**src/rtl/mailbox_pkg.sv**
```systemverilog
// mailbox_pkg: shared width and parameter-legality helpers for the mailbox FIFO
package mailbox_pkg;
  function automatic int ptr_w(input int depth);
    return (depth < 2) ? 1 : $clog2(depth);
  endfunction
  function automatic bit is_pow2(input int v);
    return (v > 0) && ((v & (v - 1)) == 0);
  endfunction
endpackage

```
**src/rtl/mailbox_regfile.sv**
```systemverilog
// mailbox_regfile: DEPTH x WIDTH storage, one synchronous write port (we/waddr/wdata) and one asynchronous read port (raddr/rdata)
module mailbox_regfile #(
  parameter int WIDTH = 8,
  parameter int DEPTH = 4,
  parameter int AW    = 2
) (
  input  logic             clk,
  input  logic             we,
  input  logic [AW-1:0]    waddr,
  input  logic [WIDTH-1:0] wdata,
  input  logic [AW-1:0]    raddr,
  output logic [WIDTH-1:0] rdata
);
  logic [WIDTH-1:0] mem_q [DEPTH];
  always_ff @(posedge clk) if (we) mem_q[waddr] <= wdata;
  assign rdata = mem_q[raddr];
endmodule

```
**src/rtl/mailbox_fifo.sv**
```systemverilog
// mailbox_fifo: FWFT mailbox FIFO; write side we/din/busy, read side re/dout/ready, status count/almost_full, sticky overflow/underflow cleared by clr_err
module mailbox_fifo
  import mailbox_pkg::*;
#(
  parameter int WIDTH       = 8,
  parameter int DEPTH       = 4,
  parameter int AFULL_LEVEL = 3
) (
  input  logic                   clk,
  input  logic                   reset,
  input  logic                   we,
  input  logic [WIDTH-1:0]       din,
  output logic                   busy,
  input  logic                   re,
  output logic [WIDTH-1:0]       dout,
  output logic                   ready,
  output logic [$clog2(DEPTH):0] count,
  output logic                   almost_full,
  output logic                   overflow,
  output logic                   underflow,
  input  logic                   clr_err
);
  localparam int AW = ptr_w(DEPTH);
  localparam int CW = AW + 1;
  localparam logic [CW-1:0] FULL  = CW'(DEPTH);
  localparam logic [CW-1:0] AFULL = CW'(AFULL_LEVEL);

  if (!is_pow2(DEPTH)) begin : g_bad_depth
    $error("mailbox_fifo: DEPTH must be a power of two");
  end
  if (AFULL_LEVEL < 1 || AFULL_LEVEL > DEPTH) begin : g_bad_afull
    $error("mailbox_fifo: AFULL_LEVEL must be in 1..DEPTH");
  end

  logic [AW-1:0]    wr_ptr_q, wr_ptr_d, rd_ptr_q, rd_ptr_d;
  logic [CW-1:0]    count_q, count_d;
  logic             busy_q, busy_d, ready_q, ready_d, afull_q, afull_d;
  logic             ovf_q, ovf_d, unf_q, unf_d;
  logic [WIDTH-1:0] hold_q, hold_d, rd_data;
  logic             wr_ok, rd_ok;

  // Flags come from count_d so they are registered yet already reflect this edge's traffic.
  always_comb begin
    wr_ok    = we & ~busy_q;
    rd_ok    = re & ready_q;
    wr_ptr_d = wr_ptr_q + AW'(wr_ok);
    rd_ptr_d = rd_ptr_q + AW'(rd_ok);
    count_d  = count_q + CW'(wr_ok) - CW'(rd_ok);
    busy_d   = count_d == FULL;
    ready_d  = count_d != '0;
    afull_d  = count_d >= AFULL;
    ovf_d    = (we & busy_q) | (ovf_q & ~clr_err);
    unf_d    = (re & ~ready_q) | (unf_q & ~clr_err);
    hold_d   = rd_ok ? rd_data : hold_q;
  end

  always_ff @(posedge clk) begin
    if (reset) begin
      wr_ptr_q <= '0;
      rd_ptr_q <= '0;
      count_q  <= '0;
      busy_q   <= 1'b0;
      ready_q  <= 1'b0;
      afull_q  <= 1'b0;
      ovf_q    <= 1'b0;
      unf_q    <= 1'b0;
      hold_q   <= '0;
    end else begin
      wr_ptr_q <= wr_ptr_d;
      rd_ptr_q <= rd_ptr_d;
      count_q  <= count_d;
      busy_q   <= busy_d;
      ready_q  <= ready_d;
      afull_q  <= afull_d;
      ovf_q    <= ovf_d;
      unf_q    <= unf_d;
      hold_q   <= hold_d;
    end
  end

  mailbox_regfile #(.WIDTH(WIDTH), .DEPTH(DEPTH), .AW(AW)) u_regfile (
    .clk   (clk),
    .we    (wr_ok),
    .waddr (wr_ptr_q),
    .wdata (din),
    .raddr (rd_ptr_q),
    .rdata (rd_data)
  );

  // Storage is not reset, so an empty buffer shows the last popped word (zero after reset).
  assign dout        = ready_q ? rd_data : hold_q;
  assign busy        = busy_q;
  assign ready       = ready_q;
  assign count       = count_q;
  assign almost_full = afull_q;
  assign overflow    = ovf_q;
  assign underflow   = unf_q;
endmodule

```
**config.mk**
```make
export PLATFORM = asap7
export DESIGN_NAME = mailbox_fifo
export DESIGN_NICKNAME = d
export VERILOG_FILES = /design/src/rtl/mailbox_pkg.sv /design/src/rtl/mailbox_regfile.sv /design/src/rtl/mailbox_fifo.sv
export SDC_FILE = /design/constraint.sdc
export NUM_CORES = 1
export LEC_CHECK = 0
export ABC_AREA = 1
export BUFFER_PORTS_ARGS = -buffer_cell BUFx2_ASAP7_75t_R
export CORE_UTILIZATION = 34
export CORNER = TC
export CTS_CLUSTER_SIZE = 28
export DETAILED_ROUTE_END_ITERATION = 10
export PLACE_DENSITY = 0.54
export REMOVE_ABC_BUFFERS = 1
export SYNTH_ARGS = -nofsm -noshare
export SYNTH_HDL_FRONTEND = slang
export SYNTH_HIERARCHICAL = 1
export SYNTH_MINIMUM_KEEP_SIZE = 0
export SYNTH_SLANG_ARGS = --single-unit
```
**constraint.sdc**
```tcl
# times in ps, capacitances in fF
create_clock -name clk -period 660 [get_ports clk]
set_clock_uncertainty 5 [all_clocks]
set_input_delay 132 -clock clk [delete_from_list [all_inputs] [get_ports clk]]
set_output_delay 132 -clock clk [all_outputs]
set_load 2 [all_outputs]
```
==> results of run 1 <==
==> worst paths after layout <==
| path | startpoint | endpoint | slack, ps |
|---|---|---|---|
| setup / recovery | rd_ptr_q[0] | dout[3] | 151 |
| hold / removal | u_regfile/mem_q[3][3] | u_regfile/mem_q[3][3] | 60 |
| setup reg to reg | ready | ready | 320 |
| hold reg to reg | u_regfile/mem_q[3][3] | u_regfile/mem_q[3][3] | 60 |
==> cells in the final DEF, fill, tap and decap left out <==
master                 n
AND2x2_ASAP7_75t_R     2
AND3x1_ASAP7_75t_R     2
AO21x1_ASAP7_75t_R    11
AO22x1_ASAP7_75t_R     2
AOI21x1_ASAP7_75t_R    2
BUFx10_ASAP7_75t_R     1
BUFx2_ASAP7_75t_R     29
BUFx3_ASAP7_75t_R      1
BUFx4_ASAP7_75t_R      5
DFFHQNx1_ASAP7_75t_R  52
FAx1_ASAP7_75t_R       1
INVx1_ASAP7_75t_R     58
INVx2_ASAP7_75t_R      4
INVx3_ASAP7_75t_R      1
INVx5_ASAP7_75t_R      3
NAND2x1_ASAP7_75t_R   25
NAND2x2_ASAP7_75t_R    9
NAND3x1_ASAP7_75t_R   16
NOR2x1_ASAP7_75t_R    50
NOR2x2_ASAP7_75t_R     4
OA211x2_ASAP7_75t_R    8
OA21x2_ASAP7_75t_R     4
OAI21x1_ASAP7_75t_R   66
OR2x2_ASAP7_75t_R      1
OR3x1_ASAP7_75t_R      2
XOR2x1_ASAP7_75t_R     1
XOR2x2_ASAP7_75t_R     4
==> state kept, by name, indices dropped and copies added (netlist names) <==
name / flops
almost_full: 1
busy: 1
count: 3
hold_q: 8
overflow: 1
rd_ptr_q: 2
ready: 1
u_regfile/mem_q: 32
underflow: 1
wr_ptr_q: 2
==> metrics by stage <==
step                      power, W  worst slack [ps]
after global placement    0.000442               224
final                     0.000488               151
after CTS                 0.000493               151
after detailed placement  0.000444               220
after floorplan           0.000402               261
after global routing      0.000510               135
==> cell families after synthesis <==
| kind of cell | count (synthesis) | share of synthesized area |
|---|---|---|
| flops | 52 | 0.349 |
| xor+xnor | 5 | 0.0188 |
| fa+ha+maj | 1 | 0.00469 |
| compound gates | 93 | 0.241 |
| buf+inv | 82 | 0.119 |
| simple gates | 111 | 0.268 |
==> cell type report <==
class,count,area share
Clock inverter,1,0.00156
Clock buffer,7,0.0168
Inverter,65,0.0658
Timing Repair Buffer,29,0.0455
Sequential cell,52,0.324
Multi-Input combinational cell,210,0.495
Tap cell,82,0.0511
==> power by group <==
group	switching (W)	leakage, nW	internal, W
Sequential	0.0000318	11.8	0.000166
Clock	0.0000296	1.05	0.0000223
Combinational	0.000147	21.9	0.0000912
Total	0.000208	34.8	0.000279
==> routing by layer <==
| metal | share of wire | vias to the layer above |
|---|---|---|
| M3 | 0.45 | 67 |
| M7 | 0 | - |
| M1 | - | 1106 |
| M2 | 0.47 | 1395 |
| M6 | 0 | 0 |
| M5 | 0.026 | 0 |
| M4 | 0.054 | 18 |
==> worst max-delay path: stages, from the launching register on <==
cell                  delay, ps
DFFHQNx1_ASAP7_75t_R         61
INVx1_ASAP7_75t_R            96
INVx5_ASAP7_75t_R            52
NOR2x1_ASAP7_75t_R           22
NOR2x1_ASAP7_75t_R           17
NOR2x1_ASAP7_75t_R           17
AO21x1_ASAP7_75t_R           21
BUFx2_ASAP7_75t_R            21
==> run summary, run 1 <==
Util after Layout - 0.376
M4 demand-to-capacity share in global routing - 0.0190
Global-route track usage on M3 - 0.0905
Transition time at the pin with the least slew margin - 203 ps
Cell count after placement - 438
#FFs+latches synth - 52
Count of inserted antenna diode cells - 0
Worst hold path cell count - 3
Cell area after synthesis - 43.5 µm²
Nature of the critical path startpoint - flop
# port buffers - 28
Top-count cell post-synth - OAI21x1_ASAP7_75t_R
GRT M2 Usage - 0.125
Register cell area after layout - 15.2 µm²
Overflow left after global routing - 0
Layout fillers - 636
Count of instances resized after the clock tree is built - 0
Placeable core area - 124 µm²
Length of the first detailed-routing pass in iterations - 3
Finished Layout Cells - 446
Share of the synthesized area in the top cell type - 0.349
Part of the Yosys area used for sequential elements - 0.349
Die width - 13.3 µm
Sum of M4 wire segment lengths after detailed routing - 38 µm
DR vias/cell - 5.80
Result of the run - finished, final reports clean
Layout cell share with drive strength beyond 1 - 0.209
Initial cell density of the core - 0.350
Type of the worst min-delay path - reg -> reg
Pleak - 34.8 nW
Maximum number of pins on one net before global-route repair - 29
Residual antenna-violating net count after detailed routing - 0
Via count of the first global-routing pass - 2424
Root Buffer - BUFx4_ASAP7_75t_R
First-pass GRT wire length - 1.16 mm
Count of final hold-check violations - 0
Die Height - 13.3 µm
Insertion delay of the later-clocked pin in the worst-skew pair - 59 ps
Synth-to-layout area growth - 7.54%
Worst Setup Path Type - reg -> out
Buffer count from post-CTS setup fixing - 0
Depth of the worst register-to-register path - 8
Post-DP HPWL - 511 µm
Final setup violation count - 0
TritonCTS clock tree - built
Area contributors post-synth - DFFHQNx1_ASAP7_75t_R (35%), OAI21x1_ASAP7_75t_R (18%), NOR2x1_ASAP7_75t_R (10%)
Final Instance Area - 46.8 µm²
Kind of capture point of the worst setup path - primary output
Async set-reset flop share out of synthesis - 0
Cell area after placement - 45.9 µm²
Pwr per Cell Area - 10400 nW/µm²
Vias - 2586
Worst-path clk slew - 29 ps
Routed Wire Length - 703 µm
DRC violation total after the first TritonRoute iteration - 44
Timing-limited maximum frequency - 1970 MHz
Count of warnings emitted by yosys - 33
Sum of M3 wire segment lengths after detailed routing - 313 µm
Total number of H-tree levels - 2
M2 WL - 333 µm
Maximum Capacitance Violations - 0
Arrival time at the worst endpoint - 372 ps
Area of the multi-input gates - 23.2 µm²
Final worst hold slack - 59.7 ps
Final Max Slew Viols - 0
Remaining max-slew budget at the tightest pin - 0.366
Flip-flop cell with the highest count after synthesis - DFFHQNx1_ASAP7_75t_R
Number of buffers created by CTS - 5
Post-detailed-route wirelength per cell - 1.58 µm
Clock tree buffer depth - 2
Count of distinct cell types in the synthesized netlist - 27
Unrepaired setup endpoints after global routing - false
Floorplan row count - 41
Overall global routing resource usage - 0.0506
Global-route layer with the greatest usage - M2
Die area - 177 µm²
Synth top cells by count - OAI21x1_ASAP7_75t_R (66), INVx1_ASAP7_75t_R (58), DFFHQNx1_ASAP7_75t_R (52), NOR2x1_ASAP7_75t_R (50), NAND2x1_ASAP7_75t_R (25)
Worst path required time - 523 ps
Synthesized area per cell - 0.126 µm²
Hold_buf cts - 0
Routability Congestion - 0.506
Number of instances in the synthesized netlist - 344
Number of placed I/O pins - 29
Post-route minimum period - 509 ps
Peak ir drop on the vdd network - 0.00364 V
Remaining design rule violation count - 0
Number of nets in the finished design - 377
Max Fanout on Critical Path - 19
Clock Sinks - 52
Final cycle utilization of the critical path - 0.771
Yosys top cell by area - DFFHQNx1_ASAP7_75t_R
Final total negative setup slack - 0 ps
Note: power is estimated with default switching activity, not from simulation.
==> run 2: changes to the inputs <==
==> constraint.sdc (replaced) <==
# times in ps, capacitances in fF
create_clock -name clk -period 527 [get_ports clk]
set_clock_uncertainty 5 [all_clocks]
set_input_delay 105.4 -clock clk [delete_from_list [all_inputs] [get_ports clk]]
set_output_delay 105.4 -clock clk [all_outputs]
set_load 2 [all_outputs]
==> run 2 against run 1 <==
Compared with the run above:
- hold slack worse by 0.71 ps
- largest power group unchanged
- setup slack worse by 60 ps
- flip-flop and latch count is the same
- critical path type unchanged
- critical path depth did not move
- global-route usage increased by 0.10 points
- first-iteration DRC count up 45%
- utilization did not move
- register-to-register slack lost 130 ps
- clock power grew 17%
- die area stayed put
==> run summary, run 2 (synthesis results as in run 1) <==
Result of the run - finished, final reports clean
Highest-count cells in the layout ignoring fill and taps - OAI21x1_ASAP7_75t_R (66), INVx1_ASAP7_75t_R (58), DFFHQNx1_ASAP7_75t_R (52), NOR2x1_ASAP7_75t_R (50), BUFx2_ASAP7_75t_R (30)
Final cycle utilization of the critical path - 0.828
Worst Setup Path Type - reg -> out
Vias - 2513
Nature of the critical path startpoint - flop
DR vias/cell - 5.62
Global-route track usage on M3 - 0.0947
Hold_buf cts - 0
Timing-limited maximum frequency - 2290 MHz
Pwr per Cell Area - 12900 nW/µm²
Final Instance Area - 46.8 µm²
Number of buffers created by CTS - 5
Total number of H-tree levels - 2
Unrepaired setup endpoints after global routing - false
Cell area after placement - 46.0 µm²
Die Height - 13.3 µm
Finished Layout Cells - 447
Maximum number of pins on one net before global-route repair - 28
Clock tree buffer depth - 2
Routability Congestion - 0.502
Number of flip-flops in the largest register - 32
Count of instances resized after the clock tree is built - 0
Residual antenna-violating net count after detailed routing - 0
Overflow left after global routing - 0
Peak ir drop on the vdd network - 0.00481 V
Pleak - 34.7 nW
Post-DP HPWL - 515 µm
Post-detailed-route wirelength per cell - 1.58 µm
Floorplan row count - 41
Number of nets in the finished design - 378
Length of the first detailed-routing pass in iterations - 4
Post-route minimum period - 436 ps
Remaining max-slew budget at the tightest pin - 0.608
Placeable core area - 124 µm²
GRT M2 Usage - 0.132
Initial cell density of the core - 0.350
Global-route layer with the greatest usage - M2
Register name with the most flops - u_regfile/mem_q
Max Fanout on Critical Path - 10
Count of inserted antenna diode cells - 0
Maximum Capacitance Violations - 0
Total power - 0.000605 W
Die area - 177 µm²
Die width - 13.3 µm
TritonCTS clock tree - built
Root Buffer - BUFx4_ASAP7_75t_R
Overall global routing resource usage - 0.0517
Type of the worst min-delay path - in -> reg
Kind of capture point of the worst setup path - primary output
Layout cell share with drive strength beyond 1 - 0.211
DRC violation total after the first TritonRoute iteration - 64
Cell count after placement - 439
Routed Wire Length - 708 µm
Remaining design rule violation count - 0
Clock Sinks - 52
Count of final hold-check violations - 0
Synth-to-layout area growth - 7.54%
Insertion delay of the later-clocked pin in the worst-skew pair - 59 ps
Final total negative setup slack - 0 ps
Worst path required time - 417 ps
Arrival time at the worst endpoint - 326 ps
Most common cell after layout, fill and taps aside - OAI21x1_ASAP7_75t_R
Final setup violation count - 0
First-pass GRT wire length - 1.18 mm
Final worst hold slack - 59.0 ps
Number of placed I/O pins - 29
Final Max Slew Viols - 0
Buffer count from post-CTS setup fixing - 0
# port buffers - 28
Transition time at the pin with the least slew margin - 126 ps
M4 demand-to-capacity share in global routing - 0.0150
Via count of the first global-routing pass - 2442
Worst-path clk slew - 27 ps
-- run 2: cell types whose count changed in the layout (fill, tap and decap cells not counted), sizes merged --
cell,change
BUF,+2
INV,-1
-- run 2: layout make-up --
class	instances	area, µm²
fill	625	77.6
multi-input combinational	210	23.2
inverter	65	3.08
timing repair buffer	30	2.22
tap	82	2.39
sequential	52	15.2
clock buffer	8	0.773
-- run 2: metrics by stage --
step           utilization  setup slack, ps
2_1_floorplan            -              154
3_3_place_gp         0.370              159
3_5_place_dp         0.370              159
4_1_cts              0.376             89.5
5_1_grt              0.376             74.1
6_report             0.376             90.8
-- run 2: worst paths after layout --
check | start | endpoint | slack [ps] | cells after the start
worst max register to register | ready | ready | 190 | 8
worst max-delay path | rd_ptr_q[1] | dout[6] | 91 | 7
worst min register to register | u_regfile/mem_q[3][0] | u_regfile/mem_q[3][0] | 60 | 3
worst min-delay path | reset | ready | 59 | 2
-- run 2: report_power, final --
part	switching, W	internal (W)	leakage, nW
registers	0.0000391	0.000208	11.8
clock network	0.0000360	0.0000245	0.870
logic	0.000184	0.000114	22.0
total	0.000259	0.000347	34.7
-- run 2: metal layers --
layer	wire, µm	share of wire
M2	347	0.49
M3	321	0.45
M4	24	0.034
M5	14	0.020
M6	0	0
M7	0	0
-- run 2: critical path: stages, from the launching register on --
cell and delay, ps:
DFFHQNx1_ASAP7_75t_R 58, INVx1_ASAP7_75t_R 52, INVx2_ASAP7_75t_R 58, OAI21x1_ASAP7_75t_R 22
NOR2x1_ASAP7_75t_R 19, NOR2x2_ASAP7_75t_R 13, AO21x1_ASAP7_75t_R 21, BUFx2_ASAP7_75t_R 21
==> run 3: changes to the inputs <==
==> constraint.sdc (replaced) <==
# times in ps, capacitances in fF
create_clock -name clk -period 410 [get_ports clk]
set_clock_uncertainty 5 [all_clocks]
set_input_delay 82 -clock clk [delete_from_list [all_inputs] [get_ports clk]]
set_output_delay 82 -clock clk [all_outputs]
set_load 2 [all_outputs]
==> run 3 against run 2 <==
Compared with the run above:
- total power up 29%
- first-iteration DRC count down 28%
- via count up 4.5%
- non-clock buffer count up 3
- clock power up 29%
- wire length up 1.6%
- die area unchanged
- final area up 0.56%
- largest cell class unchanged
- highest routed layer unchanged
==> run summary, run 3 (synthesis results as in run 1) <==
Number of buffers created by CTS - 5
Final total negative setup slack - 0 ps
# port buffers - 28
Number of nets in the finished design - 381
Number of flip-flops in the largest register - 32
Die width - 13.3 µm
Number of placed I/O pins - 29
TritonCTS clock tree - built
Count of final hold-check violations - 0
Length of the first detailed-routing pass in iterations - 4
Worst path required time - 323 ps
Count of instances resized after the clock tree is built - 0
Maximum Capacitance Violations - 0
Placeable core area - 124 µm²
Unrepaired setup endpoints after global routing - false
Cell class contributing the biggest share of worst-path delay - buffers and inverters
Initial cell density of the core - 0.350
Residual antenna-violating net count after detailed routing - 0
Remaining design rule violation count - 0
Arrival time at the worst endpoint - 294 ps
Slowest CP cell - DFFHQNx1_ASAP7_75t_R
Pwr per Cell Area - 16600 nW/µm²
CP Cell Sequence - INVx1, BUFx3, OAI21x1, NOR2x1, NOR2x1, AO21x1, BUFx2
Synth-to-layout area growth - 8.15%
Final setup violation count - 0
Die area - 177 µm²
Cell count after placement - 442
Routed Wire Length - 719 µm
Vias - 2627
Largest stage delay, worst path - 61 ps
Buffer count from post-CTS setup fixing - 0
Number of buffers and inverters on the critical path - 3
Overflow left after global routing - 0
DRC violation total after the first TritonRoute iteration - 46
Result of the run - finished, final reports clean
Maximum number of pins on one net before global-route repair - 28
Floorplan row count - 41
Clock Sinks - 52
Remaining max-slew budget at the tightest pin - 0.615
Overall global routing resource usage - 0.0512
Clock tree buffer depth - 2
Pleak - 35.2 nW
Post-detailed-route wirelength per cell - 1.60 µm
Max Fanout on Critical Path - 18
Total power - 0.000782 W
Count of inserted antenna diode cells - 0
Most common cell after layout, fill and taps aside - OAI21x1_ASAP7_75t_R
Nature of the critical path startpoint - flop
Worst Setup Path Type - reg -> out
Transition time at the pin with the least slew margin - 123 ps
Critical path's most frequent cell - NOR2x1_ASAP7_75t_R
Kind of capture point of the worst setup path - primary output
Worst-path clk slew - 27 ps
Routability Congestion - 0.519
First-pass GRT wire length - 1.17 mm
Type of the worst min-delay path - in -> reg
DR vias/cell - 5.84
Root Buffer - BUFx4_ASAP7_75t_R
Highest-count cells in the layout ignoring fill and taps - OAI21x1_ASAP7_75t_R (66), INVx1_ASAP7_75t_R (58), DFFHQNx1_ASAP7_75t_R (52), NOR2x1_ASAP7_75t_R (50), BUFx2_ASAP7_75t_R (30)
Total number of H-tree levels - 2
Worst setup slack after placement - 98.9 ps
Via count of the first global-routing pass - 2457
Register name with the most flops - u_regfile/mem_q
Final Max Slew Viols - 0
Hold_buf cts - 0
Layout cell share with drive strength beyond 1 - 0.217
Post-DP HPWL - 505 µm
Least setup slack across all paths after layout - 28.5 ps
Die Height - 13.3 µm
Insertion delay of the later-clocked pin in the worst-skew pair - 59 ps
Timing-limited maximum frequency - 2620 MHz
Layout fillers - 609
Final cycle utilization of the critical path - 0.930
Post-route minimum period - 381 ps
Finished Layout Cells - 450
Peak ir drop on the vdd network - 0.00628 V
run 3: changes by cell type in the layout (fill, tap and decap cells not counted), sizes merged:
cell  delta
BUF      +3
run 3: final timing paths:
kind | from | end | slack (ps) | cells after the start
setup / recovery | rd_ptr_q[0] | dout[7] | 29 | 7
hold / removal | reset | ready | 37 | 2
setup reg to reg | ready | ready | 115 | 8
hold reg to reg | u_regfile/mem_q[3][1] | u_regfile/mem_q[3][1] | 59 | 3
run 3: layout make-up:
type / count / area (µm²) / share of cell area
clock buffers: 8 / 0.773 / 0.0164
multi-input cells: 210 / 23.2 / 0.492
well taps: 82 / 2.39 / 0.0508
repair buffers: 33 / 2.48 / 0.0527
inverters: 65 / 3.08 / 0.0654
flip-flops and latches: 52 / 15.2 / 0.322
run 3: report_power, final:
group	internal, W	switching (W)
logic	0.000148	0.000239
registers	0.000267	0.0000493
clock network	0.0000315	0.0000465
run 3: metrics by stage:
stage	area, µm²	util	hold slack (ps)
3_3_place_gp	46.3	0.372	60.1
2_1_floorplan	41.4	-	58.8
6_report	47.0	0.378	36.6
5_1_grt	47.0	0.378	34.3
4_1_cts	47.0	0.378	34.8
3_5_place_dp	46.3	0.372	60.5
run 3: routing by layer:
metal  up-vias  GRT usage  routed length (µm)
M1        1114          -                   -
M2        1413      0.127                 332
M3          83     0.0945                 331
M4          17     0.0163                  39
M5           0     0.0141                  15
M6           0          0                   0
M7           -          0                   0
